## config.mk

```make
export PLATFORM = asap7
export DESIGN_NAME = uart_tx_core
export DESIGN_NICKNAME = d
export VERILOG_FILES = /design/src/rtl/uart_pkg.sv /design/src/rtl/uart_baud_gen.sv /design/src/rtl/uart_tx_core.sv
export SDC_FILE = /design/constraint.sdc
export NUM_CORES = 1
export LEC_CHECK = 0
export BUFFER_PORTS_ARGS = -buffer_cell BUFx2_ASAP7_75t_R
export CORE_ASPECT_RATIO = 1.1
export CORE_MARGIN = 1
export CORE_UTILIZATION = 38
export CORNER = BC
export CTS_BUF_LIST = BUFx8_ASAP7_75t_R
export DETAILED_ROUTE_END_ITERATION = 10
export PLACE_DENSITY = 0.58
export SLEW_MARGIN = 0
export SYNTH_ARGS = -nofsm -noshare
export SYNTH_HDL_FRONTEND = slang
export SYNTH_SLANG_ARGS = --single-unit
```

## constraint.sdc

```tcl
# times in ps, capacitances in fF
create_clock -name clk -period 220 [get_ports clk]
set_input_delay 44 -clock clk [delete_from_list [all_inputs] [get_ports clk]]
set_output_delay 44 -clock clk [all_outputs]
set_load 0.5 [all_outputs]
```

## src/rtl/uart_pkg.sv

```systemverilog
// Shared types and defaults for the UART transmit/receive path.
// frame_cycles() gives the clk cycles one complete frame occupies on the line.
package uart_pkg;

   typedef enum logic [2:0] {IDLE, START, DATA, PARITY, STOP} tx_state_t;

   localparam int DEF_CLKS_PER_BIT = 16;
   localparam int DEF_DATA_BITS    = 8;
   localparam int DEF_PARITY_EN    = 0;
   localparam int DEF_PARITY_ODD   = 0;
   localparam int DEF_STOP_BITS    = 1;

   function automatic int frame_cycles(input int clks_per_bit, input int data_bits,
                                       input int parity_en, input int stop_bits);
      return (1 + data_bits + parity_en + stop_bits) * clks_per_bit;
   endfunction

endpackage

```

## src/rtl/uart_baud_gen.sv

```systemverilog
// Bit-period timer: counts 0..CLKS_PER_BIT-1 while enabled and flags the last cycle.
// Shared by the transmitter and the loopback receiver.
module uart_baud_gen
   import uart_pkg::*;
#(
   parameter int CLKS_PER_BIT = DEF_CLKS_PER_BIT
) (
   input  logic clk,
   input  logic rst_n,
   input  logic clear,
   input  logic enable,
   output logic bit_end
);

   localparam int CW = (CLKS_PER_BIT > 1) ? $clog2(CLKS_PER_BIT) : 1;
   localparam logic [CW-1:0] LAST = CW'(CLKS_PER_BIT - 1);

   logic [CW-1:0] cnt_q;

   assign bit_end = enable && (cnt_q == LAST);

   // Wrapping on bit_end restarts the count for whatever bit follows.
   always_ff @(posedge clk or negedge rst_n) begin
      if (!rst_n) begin
         cnt_q <= '0;
      end else if (clear) begin
         cnt_q <= '0;
      end else if (enable) begin
         cnt_q <= bit_end ? '0 : cnt_q + CW'(1);
      end
   end

endmodule

```

## src/rtl/uart_tx_core.sv

```systemverilog
// UART transmitter: one trigger sends start, DATA_BITS data bits LSB-first,
// optional parity and STOP_BITS stop bits. All outputs come straight from flops.
module uart_tx_core
   import uart_pkg::*;
#(
   parameter int CLKS_PER_BIT = DEF_CLKS_PER_BIT,
   parameter int DATA_BITS    = DEF_DATA_BITS,
   parameter int PARITY_EN    = DEF_PARITY_EN,
   parameter int PARITY_ODD   = DEF_PARITY_ODD,
   parameter int STOP_BITS    = DEF_STOP_BITS
) (
   input  logic       clk,
   input  logic       rst_n,
   input  logic [7:0] tx_din,
   input  logic       tx_trigger,
   output logic       tx_busy,
   output logic       tx_done,
   output logic       tx_serial
);

   localparam logic [2:0] LAST_DATA = 3'(DATA_BITS - 1);
   localparam logic [2:0] LAST_STOP = 3'(STOP_BITS - 1);
   localparam logic [7:0] DATA_MASK = 8'((1 << DATA_BITS) - 1);
   localparam logic       ODD_BIT   = (PARITY_ODD != 0);
   localparam logic       HAS_PAR   = (PARITY_EN != 0);

   tx_state_t  state_q, state_d;
   logic [7:0] shreg_q, shreg_d;
   logic [2:0] bit_cnt_q, bit_cnt_d;
   logic       parity_q, parity_d;
   logic       serial_q, serial_d;
   logic       busy_q, busy_d;
   logic       done_q, done_d;
   logic       bit_end;

   // The timer is held clear in IDLE, so START always begins from count 0.
   uart_baud_gen #(.CLKS_PER_BIT(CLKS_PER_BIT)) u_baud (
      .clk     (clk),
      .rst_n   (rst_n),
      .clear   (state_q == IDLE),
      .enable  (state_q != IDLE),
      .bit_end (bit_end)
   );

   always_ff @(posedge clk or negedge rst_n) begin
      if (!rst_n) begin
         state_q   <= IDLE;
         shreg_q   <= '0;
         bit_cnt_q <= '0;
         parity_q  <= 1'b0;
         serial_q  <= 1'b1;
         busy_q    <= 1'b0;
         done_q    <= 1'b0;
      end else begin
         state_q   <= state_d;
         shreg_q   <= shreg_d;
         bit_cnt_q <= bit_cnt_d;
         parity_q  <= parity_d;
         serial_q  <= serial_d;
         busy_q    <= busy_d;
         done_q    <= done_d;
      end
   end

   // Next-state logic decides the line level of the upcoming bit, so tx_serial
   // changes on the same edge as the state.
   always_comb begin
      state_d   = state_q;
      shreg_d   = shreg_q;
      bit_cnt_d = bit_cnt_q;
      parity_d  = parity_q;
      serial_d  = serial_q;
      busy_d    = busy_q;
      done_d    = 1'b0;
      case (state_q)
         IDLE: begin
            if (tx_trigger) begin
               shreg_d   = tx_din & DATA_MASK;
               parity_d  = (^(tx_din & DATA_MASK)) ^ ODD_BIT;
               bit_cnt_d = '0;
               state_d   = START;
               serial_d  = 1'b0;
               busy_d    = 1'b1;
            end
         end
         START: begin
            if (bit_end) begin
               state_d   = DATA;
               serial_d  = shreg_q[0];
               bit_cnt_d = '0;
            end
         end
         DATA: begin
            if (bit_end) begin
               if (bit_cnt_q == LAST_DATA) begin
                  bit_cnt_d = '0;
                  if (HAS_PAR) begin
                     state_d  = PARITY;
                     serial_d = parity_q;
                  end else begin
                     state_d  = STOP;
                     serial_d = 1'b1;
                  end
               end else begin
                  shreg_d   = shreg_q >> 1;
                  serial_d  = shreg_q[1];
                  bit_cnt_d = bit_cnt_q + 3'd1;
               end
            end
         end
         PARITY: begin
            if (bit_end) begin
               state_d   = STOP;
               serial_d  = 1'b1;
               bit_cnt_d = '0;
            end
         end
         STOP: begin
            if (bit_end) begin
               if (bit_cnt_q == LAST_STOP) begin
                  state_d   = IDLE;
                  busy_d    = 1'b0;
                  done_d    = 1'b1;
                  serial_d  = 1'b1;
                  bit_cnt_d = '0;
               end else begin
                  bit_cnt_d = bit_cnt_q + 3'd1;
               end
            end
         end
         default: begin
            state_d  = IDLE;
            serial_d = 1'b1;
            busy_d   = 1'b0;
         end
      endcase
   end

   assign tx_serial = serial_q;
   assign tx_busy   = busy_q;
   assign tx_done   = done_q;

endmodule

```

# --- Word-level counts from Yosys, hierarchy flattened ---
# Cells that the tools add are included.
classes:
  n_mul: 0
  n_addsub: 2
  order_cmp: 0
  mux: 37
  eq_ne: 15
  bitwise_logic: 1
  n_reduce_logical: 14
  n_div: 0
  shifts: 0
op_table:
  columns: ["operator", "n"]
  rows:
  - ["$mux 3", 13]
  - ["$mux 8", 3]
  - ["$pmux 8 s2", 1]
  - ["$pmux 3 s5", 1]
  - ["$mux 1", 13]
  - ["$mux 4", 3]
  - ["$pmux 3 s4", 1]
  - ["$ne 2x1->1 const B", 5]
  - ["$ne 2x2->1 const B", 4]
  - ["$reduce_and 4->1", 2]
  - ["$reduce_and 7->1", 1]
  - ["$eq 3x2->1 const B", 2]
  - ["$eq 3x3->1 const B", 2]
  - ["$logic_not 3->1", 2]
  - ["$reduce_and 6->1", 1]
  - ["$pmux 1 s5", 1]
  - ["$reduce_and 5->1", 1]
  - ["$add 4x1->4 const B", 1]
  - ["$eq 4x4->1 const B", 1]
  - ["$reduce_bool 2->1", 2]
  - ["$reduce_bool 4->1", 1]
  - ["$add 3x1->3 const B", 1]
  - ["$eq 3x1->1 const B", 1]
  - ["$pmux 1 s3", 1]
  - ["other kinds (5)", 5]
word_totals:
  out_inout_bits: 3
  regBits: 21
  latchBits: 0
  mem_bits_ro: 0
  ram_bits: 0
  inputBits: 11
  n_memories: 0

# --- Depth between registers and ports, before layout ---
# Gate-level depths: netlist of the first run.
logic_depth:
  ltp_word: 5
  ltp_mapped: 6

# --- Cells and area by module ---
# From an unflattened synthesis of the first run, not the netlist that was laid out.
unflattened:
  hier_cells: 144
  hier_area_um2: 20.033
modules_own_cells:
  columns: ["mod", "area_each_um2", "n_inst", "seq_area_each_um2", "cells_per_inst"]
  rows:
  - ["uart_tx_core", 16.782, 1, 6.444, 123]
  - ["uart_baud_gen", 3.251, 1, 1.516, 21]

# --- Least setup slack after synthesis of the first run ---
# No wires, ideal clock.
synth_path:
  path_type: "register to register"
  startpoint: "reg u_baud.cnt_q[0]"
  endpoint: "reg shreg_q[0]"
  t_required_ps: 205.3
  path_stages_with_launch: 6
  slack_ps: 28.0
  arrival_ps: 177.4
  period_less_slack_ps: 192.0
  setup_ps: 14.7
  cell_sequence: "DFFASRHQNx1 OR4x2 OR5x1 BUFx6f NAND2x2 OA21x2"
synth_via:
  elab_chain_len: 4
synth_rtl:
  columns: ["element", "line", "text"]
  rows:
  - ["from (decl)", "uart_baud_gen.sv:18", "logic [CW-1:0] cnt_q;"]
  - ["from (signal assigned)", "uart_baud_gen.sv:29", "cnt_q <= bit_end ? '0 : cnt_q + CW'(1);"]
  - ["$eq 4x4->1", "uart_baud_gen.sv:20", "assign bit_end = enable && (cnt_q == LAST);"]
  - ["$logic_and 1x1->1", "uart_baud_gen.sv:20", null]
  - ["$ne 2x1->1 (no line)", null, null]
  - ["$reduce_and 4->1 (no line)", null, null]
  - ["to (signal assigned)", "uart_tx_core.sv:56", "shreg_q <= shreg_d;"]
  - ["to (decl)", "uart_tx_core.sv:28", "logic [7:0] shreg_q, shreg_d;"]
# Every way passes these cells.
# A chain may end at the register's enable or synchronous reset.

# --- Final worst setup path of the first run ---
layout_path:
  startpoint: "reg u_baud.cnt_q[1]"
  endpoint: "reg shreg_q[4]"
# Same word-level chain as after synthesis.

==> metrics.txt, run 1 <==
status finished clean; Critical Path Sink Type flop; die width 8.56 um; vias in the first global route ~1200; H-tree Lvls 1; simple-gate share of the synthesized area around a quarter; die area slightly below 80 sq um; Syn Inst Count between 100 and 150; Avg Cell Area, Syn around 0.14 sq um; largest family of logic cells by synthesized area simple AND/OR/NAND/NOR gates; ys flop type DFFASRHQNx1; dpl hpwl ~250 um; Slew Viols, Final 0; ant diodes 0; starting density of the core approximately 40%; CP Max Fanout 9; fill count 257; sequential-to-total area share from yosys stat ~44%; Num CTS Buffers 3; Clock Sinks 21; Max transition margin 77.3%; die height roughly 9.2 um; largest net degree at the start of global routing 22; VDD IR-drop max roughly 0.0056 V; Compound-Gate Fraction of Synth Area 23.3%; Syn. warnings 1; Root Driver BUFx8; first-pass GRT wire length 554 um; core box area approximately 45 sq um; row count 26; # IOs 14; synthesized cell area roughly 18 sq um; routed length on M3 around 170 um; Max-cap violations 0; clk buf depth 2; NumNets Final about 170; reg2reg path depth 4; synthesis-to-layout area growth 20.1%; routed length on M2 around 140 um; Vias between 1000 and 1500; Final ANT Viol Nets 0; WL per Instance 1.58 um; first-pass detailed-route iteration total 4; fraction of layout cells with a size suffix above 1 between 20 and 30%; Seq cells post-synth 21; # DRC 0; final setup fails 0; Min Hold Slack 18.5 ps; min Tclk post-route approximately 210 ps; final wirelength 334 um; DR iter-0 viols 45; GRT overflow 0; RSZ-0062 raised after global routing false; Worst-path clk slew 13 ps; worst hold path class primary input to async pin; GPL Wtd Cong 0.521; WP data required about 240 ps; M4 wire len around 15 um; Post-synth ARST share 100%; Max Clock Freq roughly 4800 MHz; xor-xnor portion of the synthesized cell area less than 1%; Lkg Pwr between 10 and 15 nW; measured slew at the worst slew-check pin around 73 ps; worst-case clock skew between 1.5 and 2 ps; Power Density approximately 40000 mW/mm^2; Startpoint Class flop; Clk Latency, worst-skew pair about 34 ps; critical path class flop to flop; Port Buffers 13; via-per-instance ratio roughly 6.2; fin crit share between 90% and 100%; Setup TNS Final 0 ps; Cell variety after synth 29; Adder-Cell Fraction of Synth Area 0%; final hold vios 0; Tot GR Track Use ~5.4%; Worst EP arrival approximately 230 ps; CTS tree built
## worst max-delay path: stages, from the launching register on
cell,delay (ps)
DFFASRHQNx1,52
OR4x2,44
OR5x2,55
NAND2x2,22
OA21x2,21
## power by group
group	switching [mW]	internal [mW]	total, mW
Sequential	0.0675	0.240	0.308
Combinational	0.226	0.220	0.446
Clock	0.0480	0.0634	0.111
Total	0.342	0.523	0.865
## cells by family after synthesis
| family | count (synthesis) |
|---|---|
| other | 1 |
| XOR/XNOR | 1 |
| AND/OR/NAND/NOR | 41 |
| buffers and inverters | 26 |
| flip-flops | 21 |
| AO/OA/AOI/OAI | 36 |
## metrics by stage
step / util (%) / instance area, sq um / power [mW] / std cells / setup slack [ps]
detailed placement: 46.2 / 21.0 / 0.754 / 207 / 7.42
global route: 47.5 / 21.6 / 0.894 / 211 / 5.60
global placement: 46.2 / 21.0 / 0.750 / 207 / 11.1
floorplan: - / 18.9 / 0.700 / 146 / 28.0
CTS: 47.4 / 21.6 / 0.866 / 211 / 5.22
finish: 47.5 / 21.6 / 0.865 / 211 / 10.3
## worst paths after layout
| check | startpoint | end | slack, ps |
|---|---|---|---|
| max | u_baud.cnt_q[1]$_DFF_PN0_ | shreg_q[4]$_DFFE_PN0P_ | 10 |
| min | rst_n | u_baud.cnt_q[3]$_DFF_PN0_ | 19 |
| max reg2reg | u_baud.cnt_q[1]$_DFF_PN0_ | shreg_q[4]$_DFFE_PN0P_ | 10 |
| min reg2reg | shreg_q[1]$_DFFE_PN0P_ | shreg_q[1]$_DFFE_PN0P_ | 43 |
| max in group asynchronous | rst_n | tx_serial$_DFFE_PN1P_ | 169 |
| min in group clk | tx_din[7] | shreg_q[7]$_DFFE_PN0P_ | 25 |
## timing repair
item / in CTS / in global routing
hold buffers: 0 / 0
resized for setup: 0 / 1
endpoints found under the setup margin: 0 / 6
setup buffers: 0 / 0
## area by class of cell
class / instances / area, sq um / share of cell area, %
clock buffers: 3 / 0.525 / 2.43
clock inverters: 1 / 0.0583 / 0.270
inverters: 19 / 0.831 / 3.85
multi-input cells: 78 / 8.57 / 39.7
flip-flops and latches: 21 / 7.96 / 36.9
well taps: 52 / 1.52 / 7.02
tie cells: 21 / 0.919 / 4.25
repair buffers: 16 / 1.21 / 5.60
## placed cells by master, fill, tap and decap left out
cell         Yosys  final
DFFASRHQNx1     21     21
TIEHIx1          1     21
INVx1           19     19
BUFx2            6     13
AND4x1          11     11
OA21x2           9      9
AO221x1          7      7
AO21x1           6      6
OR3x1            5      5
OAI21x1          5      5
AND3x1           4      4
NAND2x1          4      4
NOR2x1           3      3
AOI21x1          3      3
OA211x2          3      3
BUFx8            0      3
BUFx3            0      3
AND2x2           2      2
OR5x1            3      2
OR2x2            2      2
NAND3x1          2      2
XNOR2x2          1      1
OR4x2            1      1
NOR3x1           1      1
OR5x2            0      1
NAND2x2          1      1
AND2x4           1      1
AO32x1           1      1
OR4x1            1      1
AOI22x1          1      1
AOI211x1         1      1
INVx2            0      1
## layer usage
metal / global-route usage [%] / share of wire (%) / vias to the layer above
M1: - / - / 499
M4: 1.22 / 4.5 / 13
M7: 0 / 0 / -
M2: 12.1 / 41 / 742
M6: 0 / 0 / 0
M5: 2.36 / 4.2 / 0
M3: 10.5 / 49 / 59
## registers in the layout (all words and copies together), names as in the netlist
name / cells
tx_done: 1
shreg_q: 8
tx_serial: 1
tx_busy: 1
state_q: 3
u_baud.cnt_q: 4
bit_cnt_q: 3
## synthesized netlist by cell type (all sizes together), types with 4 or more instances
cell / n / area, sq um
AND3: 4 / 0.350
AND4: 11 / 1.12
AO21: 6 / 0.525
AO221: 7 / 1.02
BUF: 7 / 0.583
DFFASRHQN: 21 / 7.96
INV: 19 / 0.831
NAND2: 5 / 0.496
OA21: 9 / 0.919
OAI21: 5 / 0.583
OR3: 5 / 0.437
Note: power is estimated with default switching activity, not from simulation.
==> run 2: changes to the inputs <==
--- a/config.mk
+++ b/config.mk
@@ -13,6 +13,7 @@
 export CTS_BUF_LIST = BUFx8_ASAP7_75t_R
 export DETAILED_ROUTE_END_ITERATION = 10
 export PLACE_DENSITY = 0.58
+export REMOVE_ABC_BUFFERS = 1
 export SLEW_MARGIN = 0
 export SYNTH_ARGS = -nofsm -noshare
 export SYNTH_HDL_FRONTEND = slang
==> metrics.txt, run 2 (same netlist as run 1, synthesis figures left out) <==
row count 26; Port Buffers 13; Slew Viols, Final 0; Cells after DPL between 200 and 250; synthesis-to-layout area growth 21.1%; RSZ-0062 raised after global routing false; via-per-instance ratio 6.38; Tot GR Track Use under 10%; starting density of the core 39.5%; first-pass detailed-route iteration total 4; Num CTS Buffers 3; final wirelength about 340 um; Final ANT Viol Nets 0; slowest cell on the critical path OR5x2; largest register by flop count shreg_q; Root Driver BUFx8; die width around 8.6 um; Top Registers shreg_q x8, u_baud.cnt_q x4; Worst path top cell family by delay simple AND/OR/NAND/NOR gates; Worst EP arrival 237 ps; Worst-path clk slew ~13 ps; min Tclk post-route ~220 ps; Max Clock Freq about 4600 MHz; critical path class flop to flop; CTS tree built; Vias 1359; H-tree Lvls 1; core box area 45.5 sq um; # DRC 0; Setup TNS Final 0 ps; Lkg Pwr about 10 nW; GPL Wtd Cong 0.515; final hold vios 0; DR iter-0 viols 62; WL per Instance about 1.6 um; Startpoint Class flop; fin crit share about 100%; post-route insts no fill 213; slowest cell delay on critical path roughly 55 ps; fraction of layout cells with a size suffix above 1 a little over a quarter; Clock Sinks 21; WP data required 241 ps; fill count roughly 240; most frequent cells in the layout 21 x DFFASRHQNx1, 21 x TIEHIx1, 19 x INVx1, 13 x BUFx2, 11 x AND4x1; status finished clean; # IOs 14; worst-case clock skew between 1.5 and 2 ps; largest net degree at the start of global routing 22; Power Density 40100 mW/mm^2; measured slew at the worst slew-check pin roughly 70 ps; GRT overflow 0; routed length on M2 ~130 um; Max-cap violations 0; vias in the first global route around 1300; worst hold path class primary input to async pin; M4 wire len roughly 25 um; first-pass GRT wire length just under 600 um; WP buf/inv 0; Critical Path Sink Type flop; CP Max Fanout 9; routed length on M3 between 150 and 200 um; ant diodes 0; VDD IR-drop max about 0.0063 V; Max transition margin a little under 80%; final setup fails 0; die height 9.21 um; Clk Latency, worst-skew pair around 35 ps; clk buf depth 2; crit-path cells OR4x2 > OR5x2 > NAND2x2 > OA21x2; Largest register FFs 8; dpl hpwl ~250 um; die area 78.9 sq um; cts hold-fix bufs 0; NumNets Final ~170
[run 2: cell types whose count changed in the layout (fill, tap and decap cells not counted)]
cell	before	now
BUFx3	3	5
[run 2: final timing paths]
kind	start	slack (ps)	depth (start not counted)	endpoint
worst min register to register	shreg_q[1]$_DFFE_PN0P_	44	1	shreg_q[1]$_DFFE_PN0P_
worst max register to register	u_baud.cnt_q[0]$_DFF_PN0_	4	4	shreg_q[2]$_DFFE_PN0P_
min in group clk	tx_din[7]	23	2	shreg_q[7]$_DFFE_PN0P_
worst min-delay path	rst_n	18	1	shreg_q[2]$_DFFE_PN0P_
worst max-delay path	u_baud.cnt_q[0]$_DFF_PN0_	4	4	shreg_q[2]$_DFFE_PN0P_
max in group asynchronous	rst_n	167	1	tx_serial$_DFFE_PN1P_
[run 2: what timing repair did]
item                       in CTS  in global routing
gates resized for setup         1                  0
setup buffers                   0                  0
setup endpoints to repair       1                  0
hold endpoints to repair        0                  0
[run 2: power by group]
part	switching [mW]	leakage [nW]	internal [mW]	total, mW
registers	0.0747	2.42	0.240	0.315
logic	0.218	7.33	0.226	0.445
clock network	0.0494	0.489	0.0634	0.113
total	0.342	10.2	0.530	0.872
[run 2: final cells by class]
cell class	count	area, sq um	area share [%]
Multi-Input combinational cell	78	8.57	39.4
Sequential cell	21	7.96	36.6
Tap cell	52	1.52	6.97
Timing Repair Buffer	18	1.39	6.36
Tie cell	21	0.919	4.22
Inverter	19	0.831	3.82
Clock buffer	3	0.525	2.41
Clock inverter	1	0.0583	0.268
[run 2: routing by layer]
metal / GRT usage (%) / part of all wire (%) / up-vias
M4: 1.28 / 7.3 / 12
M1: - / - / 503
M6: 0 / 0 / 0
M5: 2.15 / 3.5 / 0
M7: 0 / 0 / -
M3: 11.5 / 50 / 91
M2: 12.7 / 39 / 753
[run 2: stage by stage]
stage	hold slack (ps)	power (mW)	util (%)	setup WS, ps	cell area [sq um]
2_1_floorplan	18.2	0.681	-	9.05	18.3
3_3_place_gp	43.4	0.758	46.5	5.97	21.2
3_5_place_dp	44.1	0.762	46.5	2.03	21.2
4_1_cts	19.7	0.875	47.9	7.20	21.8
5_1_grt	19.6	0.907	47.9	1.60	21.8
6_report	18.1	0.872	47.9	4.42	21.8
==> run 3: changes to the inputs <==
--- a/config.mk
+++ b/config.mk
@@ -8,12 +8,11 @@
 export BUFFER_PORTS_ARGS = -buffer_cell BUFx2_ASAP7_75t_R
 export CORE_ASPECT_RATIO = 1.1
 export CORE_MARGIN = 1
-export CORE_UTILIZATION = 38
+export CORE_UTILIZATION = 50
 export CORNER = BC
 export CTS_BUF_LIST = BUFx8_ASAP7_75t_R
 export DETAILED_ROUTE_END_ITERATION = 10
-export PLACE_DENSITY = 0.58
-export REMOVE_ABC_BUFFERS = 1
+export PLACE_DENSITY = 0.72
 export SLEW_MARGIN = 0
 export SYNTH_ARGS = -nofsm -noshare
 export SYNTH_HDL_FRONTEND = slang
==> metrics.txt, run 3 (same netlist as run 1, synthesis figures left out) <==
WL per Instance approximately 1.6 um; Largest register FFs 8; final hold vios 0; ant diodes 0; status finished clean; starting density of the core 53.4%; Worst-path clk slew approximately 11 ps; DR iter-0 viols between 80 and 90; post-cts repair resize count 0; clk buf depth 2; Clock Sinks 21; worst-case clock skew ~1.4 ps; Worst EP arrival 227 ps; first-pass GRT wire length 548 um; die height around 8.3 um; measured slew at the worst slew-check pin between 60 and 70 ps; Max-cap violations 0; Setup Fix Bufs, Post-CTS 0; Port Buffers 13; slowest cell delay on critical path around 55 ps; Lkg Pwr 10.0 nW; largest net degree at the start of global routing 22; CTS tree built; Top Registers shreg_q x8, u_baud.cnt_q x4; post-route insts no fill 203; GRT overflow 0; Power Density 40300 mW/mm^2; synthesis-to-layout area growth 18.7%; WP data required 240 ps; fin crit share between 90 and 100%; Worst path top cell family by delay simple AND/OR/NAND/NOR gates; Num CTS Buffers 3; Max transition margin about four fifths; NumNets Final approximately 170; Slew Viols, Final 0; critical path class flop to flop; min Tclk post-route 207 ps; largest register by flop count shreg_q; GPL Wtd Cong slightly below 0.5; die width just under 8 um; row count 22; slowest cell on the critical path OR5x2; H-tree Lvls 1; Root Driver BUFx8; Startpoint Class flop; Final ANT Viol Nets 0; worst reg-to-reg setup slack about 13 ps; VDD IR-drop max a little under 0.02 V; # DRC 0; Critical Path Sink Type flop; first-pass detailed-route iteration total 4; CP Max Fanout 9; final setup fails 0; vias in the first global route between 1000 and 1500; Clk Latency, worst-skew pair 34 ps; Vias between 1000 and 1500; via-per-instance ratio ~6.4; Cells after DPL about 200; die area 64.0 sq um; crit-path cells OR4x2 > OR5x2 > NAND2x2 > OA21x2; WP buf/inv 0; core box area 33.7 sq um; Tot GR Track Use 6.63%; worst hold path class primary input to async pin; dpl hpwl 245 um; Max Clock Freq slightly below 5000 MHz; Setup TNS Final 0 ps; # IOs 14; final wirelength about 320 um; cts hold-fix bufs 0; most frequent cells in the layout 21 x DFFASRHQNx1, 21 x TIEHIx1, 20 x INVx1, 13 x BUFx2, 11 x AND4x1; RSZ-0062 raised after global routing false; fraction of layout cells with a size suffix above 1 roughly a quarter
==> run 3: final timing paths <==
| check | from | to | cells past startpoint |
|---|---|---|---|
| setup / recovery | u_baud.cnt_q[1]$_DFF_PN0_ | shreg_q[2]$_DFFE_PN0P_ | 4 |
| hold / removal | rst_n | u_baud.cnt_q[0]$_DFF_PN0_ | 1 |
| setup reg to reg | u_baud.cnt_q[1]$_DFF_PN0_ | shreg_q[2]$_DFFE_PN0P_ | 4 |
| hold reg to reg | shreg_q[1]$_DFFE_PN0P_ | shreg_q[1]$_DFFE_PN0P_ | 1 |
| max in group asynchronous | rst_n | tx_serial$_DFFE_PN1P_ | 1 |
| min in group clk | tx_din[7] | shreg_q[7]$_DFFE_PN0P_ | 2 |
==> run 3: layout make-up <==
| class | count | area (sq um) |
|---|---|---|
| fillers | 188 | 12.3 |
| multi-input cells | 78 | 8.57 |
| flip-flops and latches | 21 | 7.96 |
| well taps | 44 | 1.28 |
| repair buffers | 16 | 1.21 |
| tie cells | 21 | 0.919 |
| inverters | 19 | 0.831 |
| clock buffers | 3 | 0.525 |
| clock inverters | 1 | 0.0437 |
==> run 3: per-stage QoR <==
| stage | area (sq um) | hold WS, ps | setup WS (ps) | util [%] | power (mW) |
|---|---|---|---|---|---|
| 2_1_floorplan | 18.9 | 18.2 | 28.0 | - | 0.700 |
| 3_3_place_gp | 20.8 | 43.3 | 12.7 | 61.6 | 0.746 |
| 3_5_place_dp | 20.8 | 44.1 | 10.1 | 61.6 | 0.753 |
| 4_1_cts | 21.3 | 19.7 | 7.06 | 63.3 | 0.860 |
| 5_1_grt | 21.3 | 20.5 | 6.83 | 63.4 | 0.891 |
| 6_report | 21.3 | 19.0 | 13.1 | 63.4 | 0.861 |
==> run 3: metal layers <==
metal / routed length [um] / track usage [%] / share of wire (%)
M5: 11 / 2.38 / 3.4
M7: 0 / 0 / 0
M6: 0 / 0 / 0
M2: 126 / 16.3 / 39
M3: 159 / 12.2 / 50
M4: 22 / 1.69 / 6.9
==> run 3: report_power, final <==
part	leakage (nW)	switching, mW	internal (mW)
registers	2.42	0.0715	0.241
clock network	0.473	0.0442	0.0630
logic	7.13	0.222	0.220
total	10.0	0.338	0.523
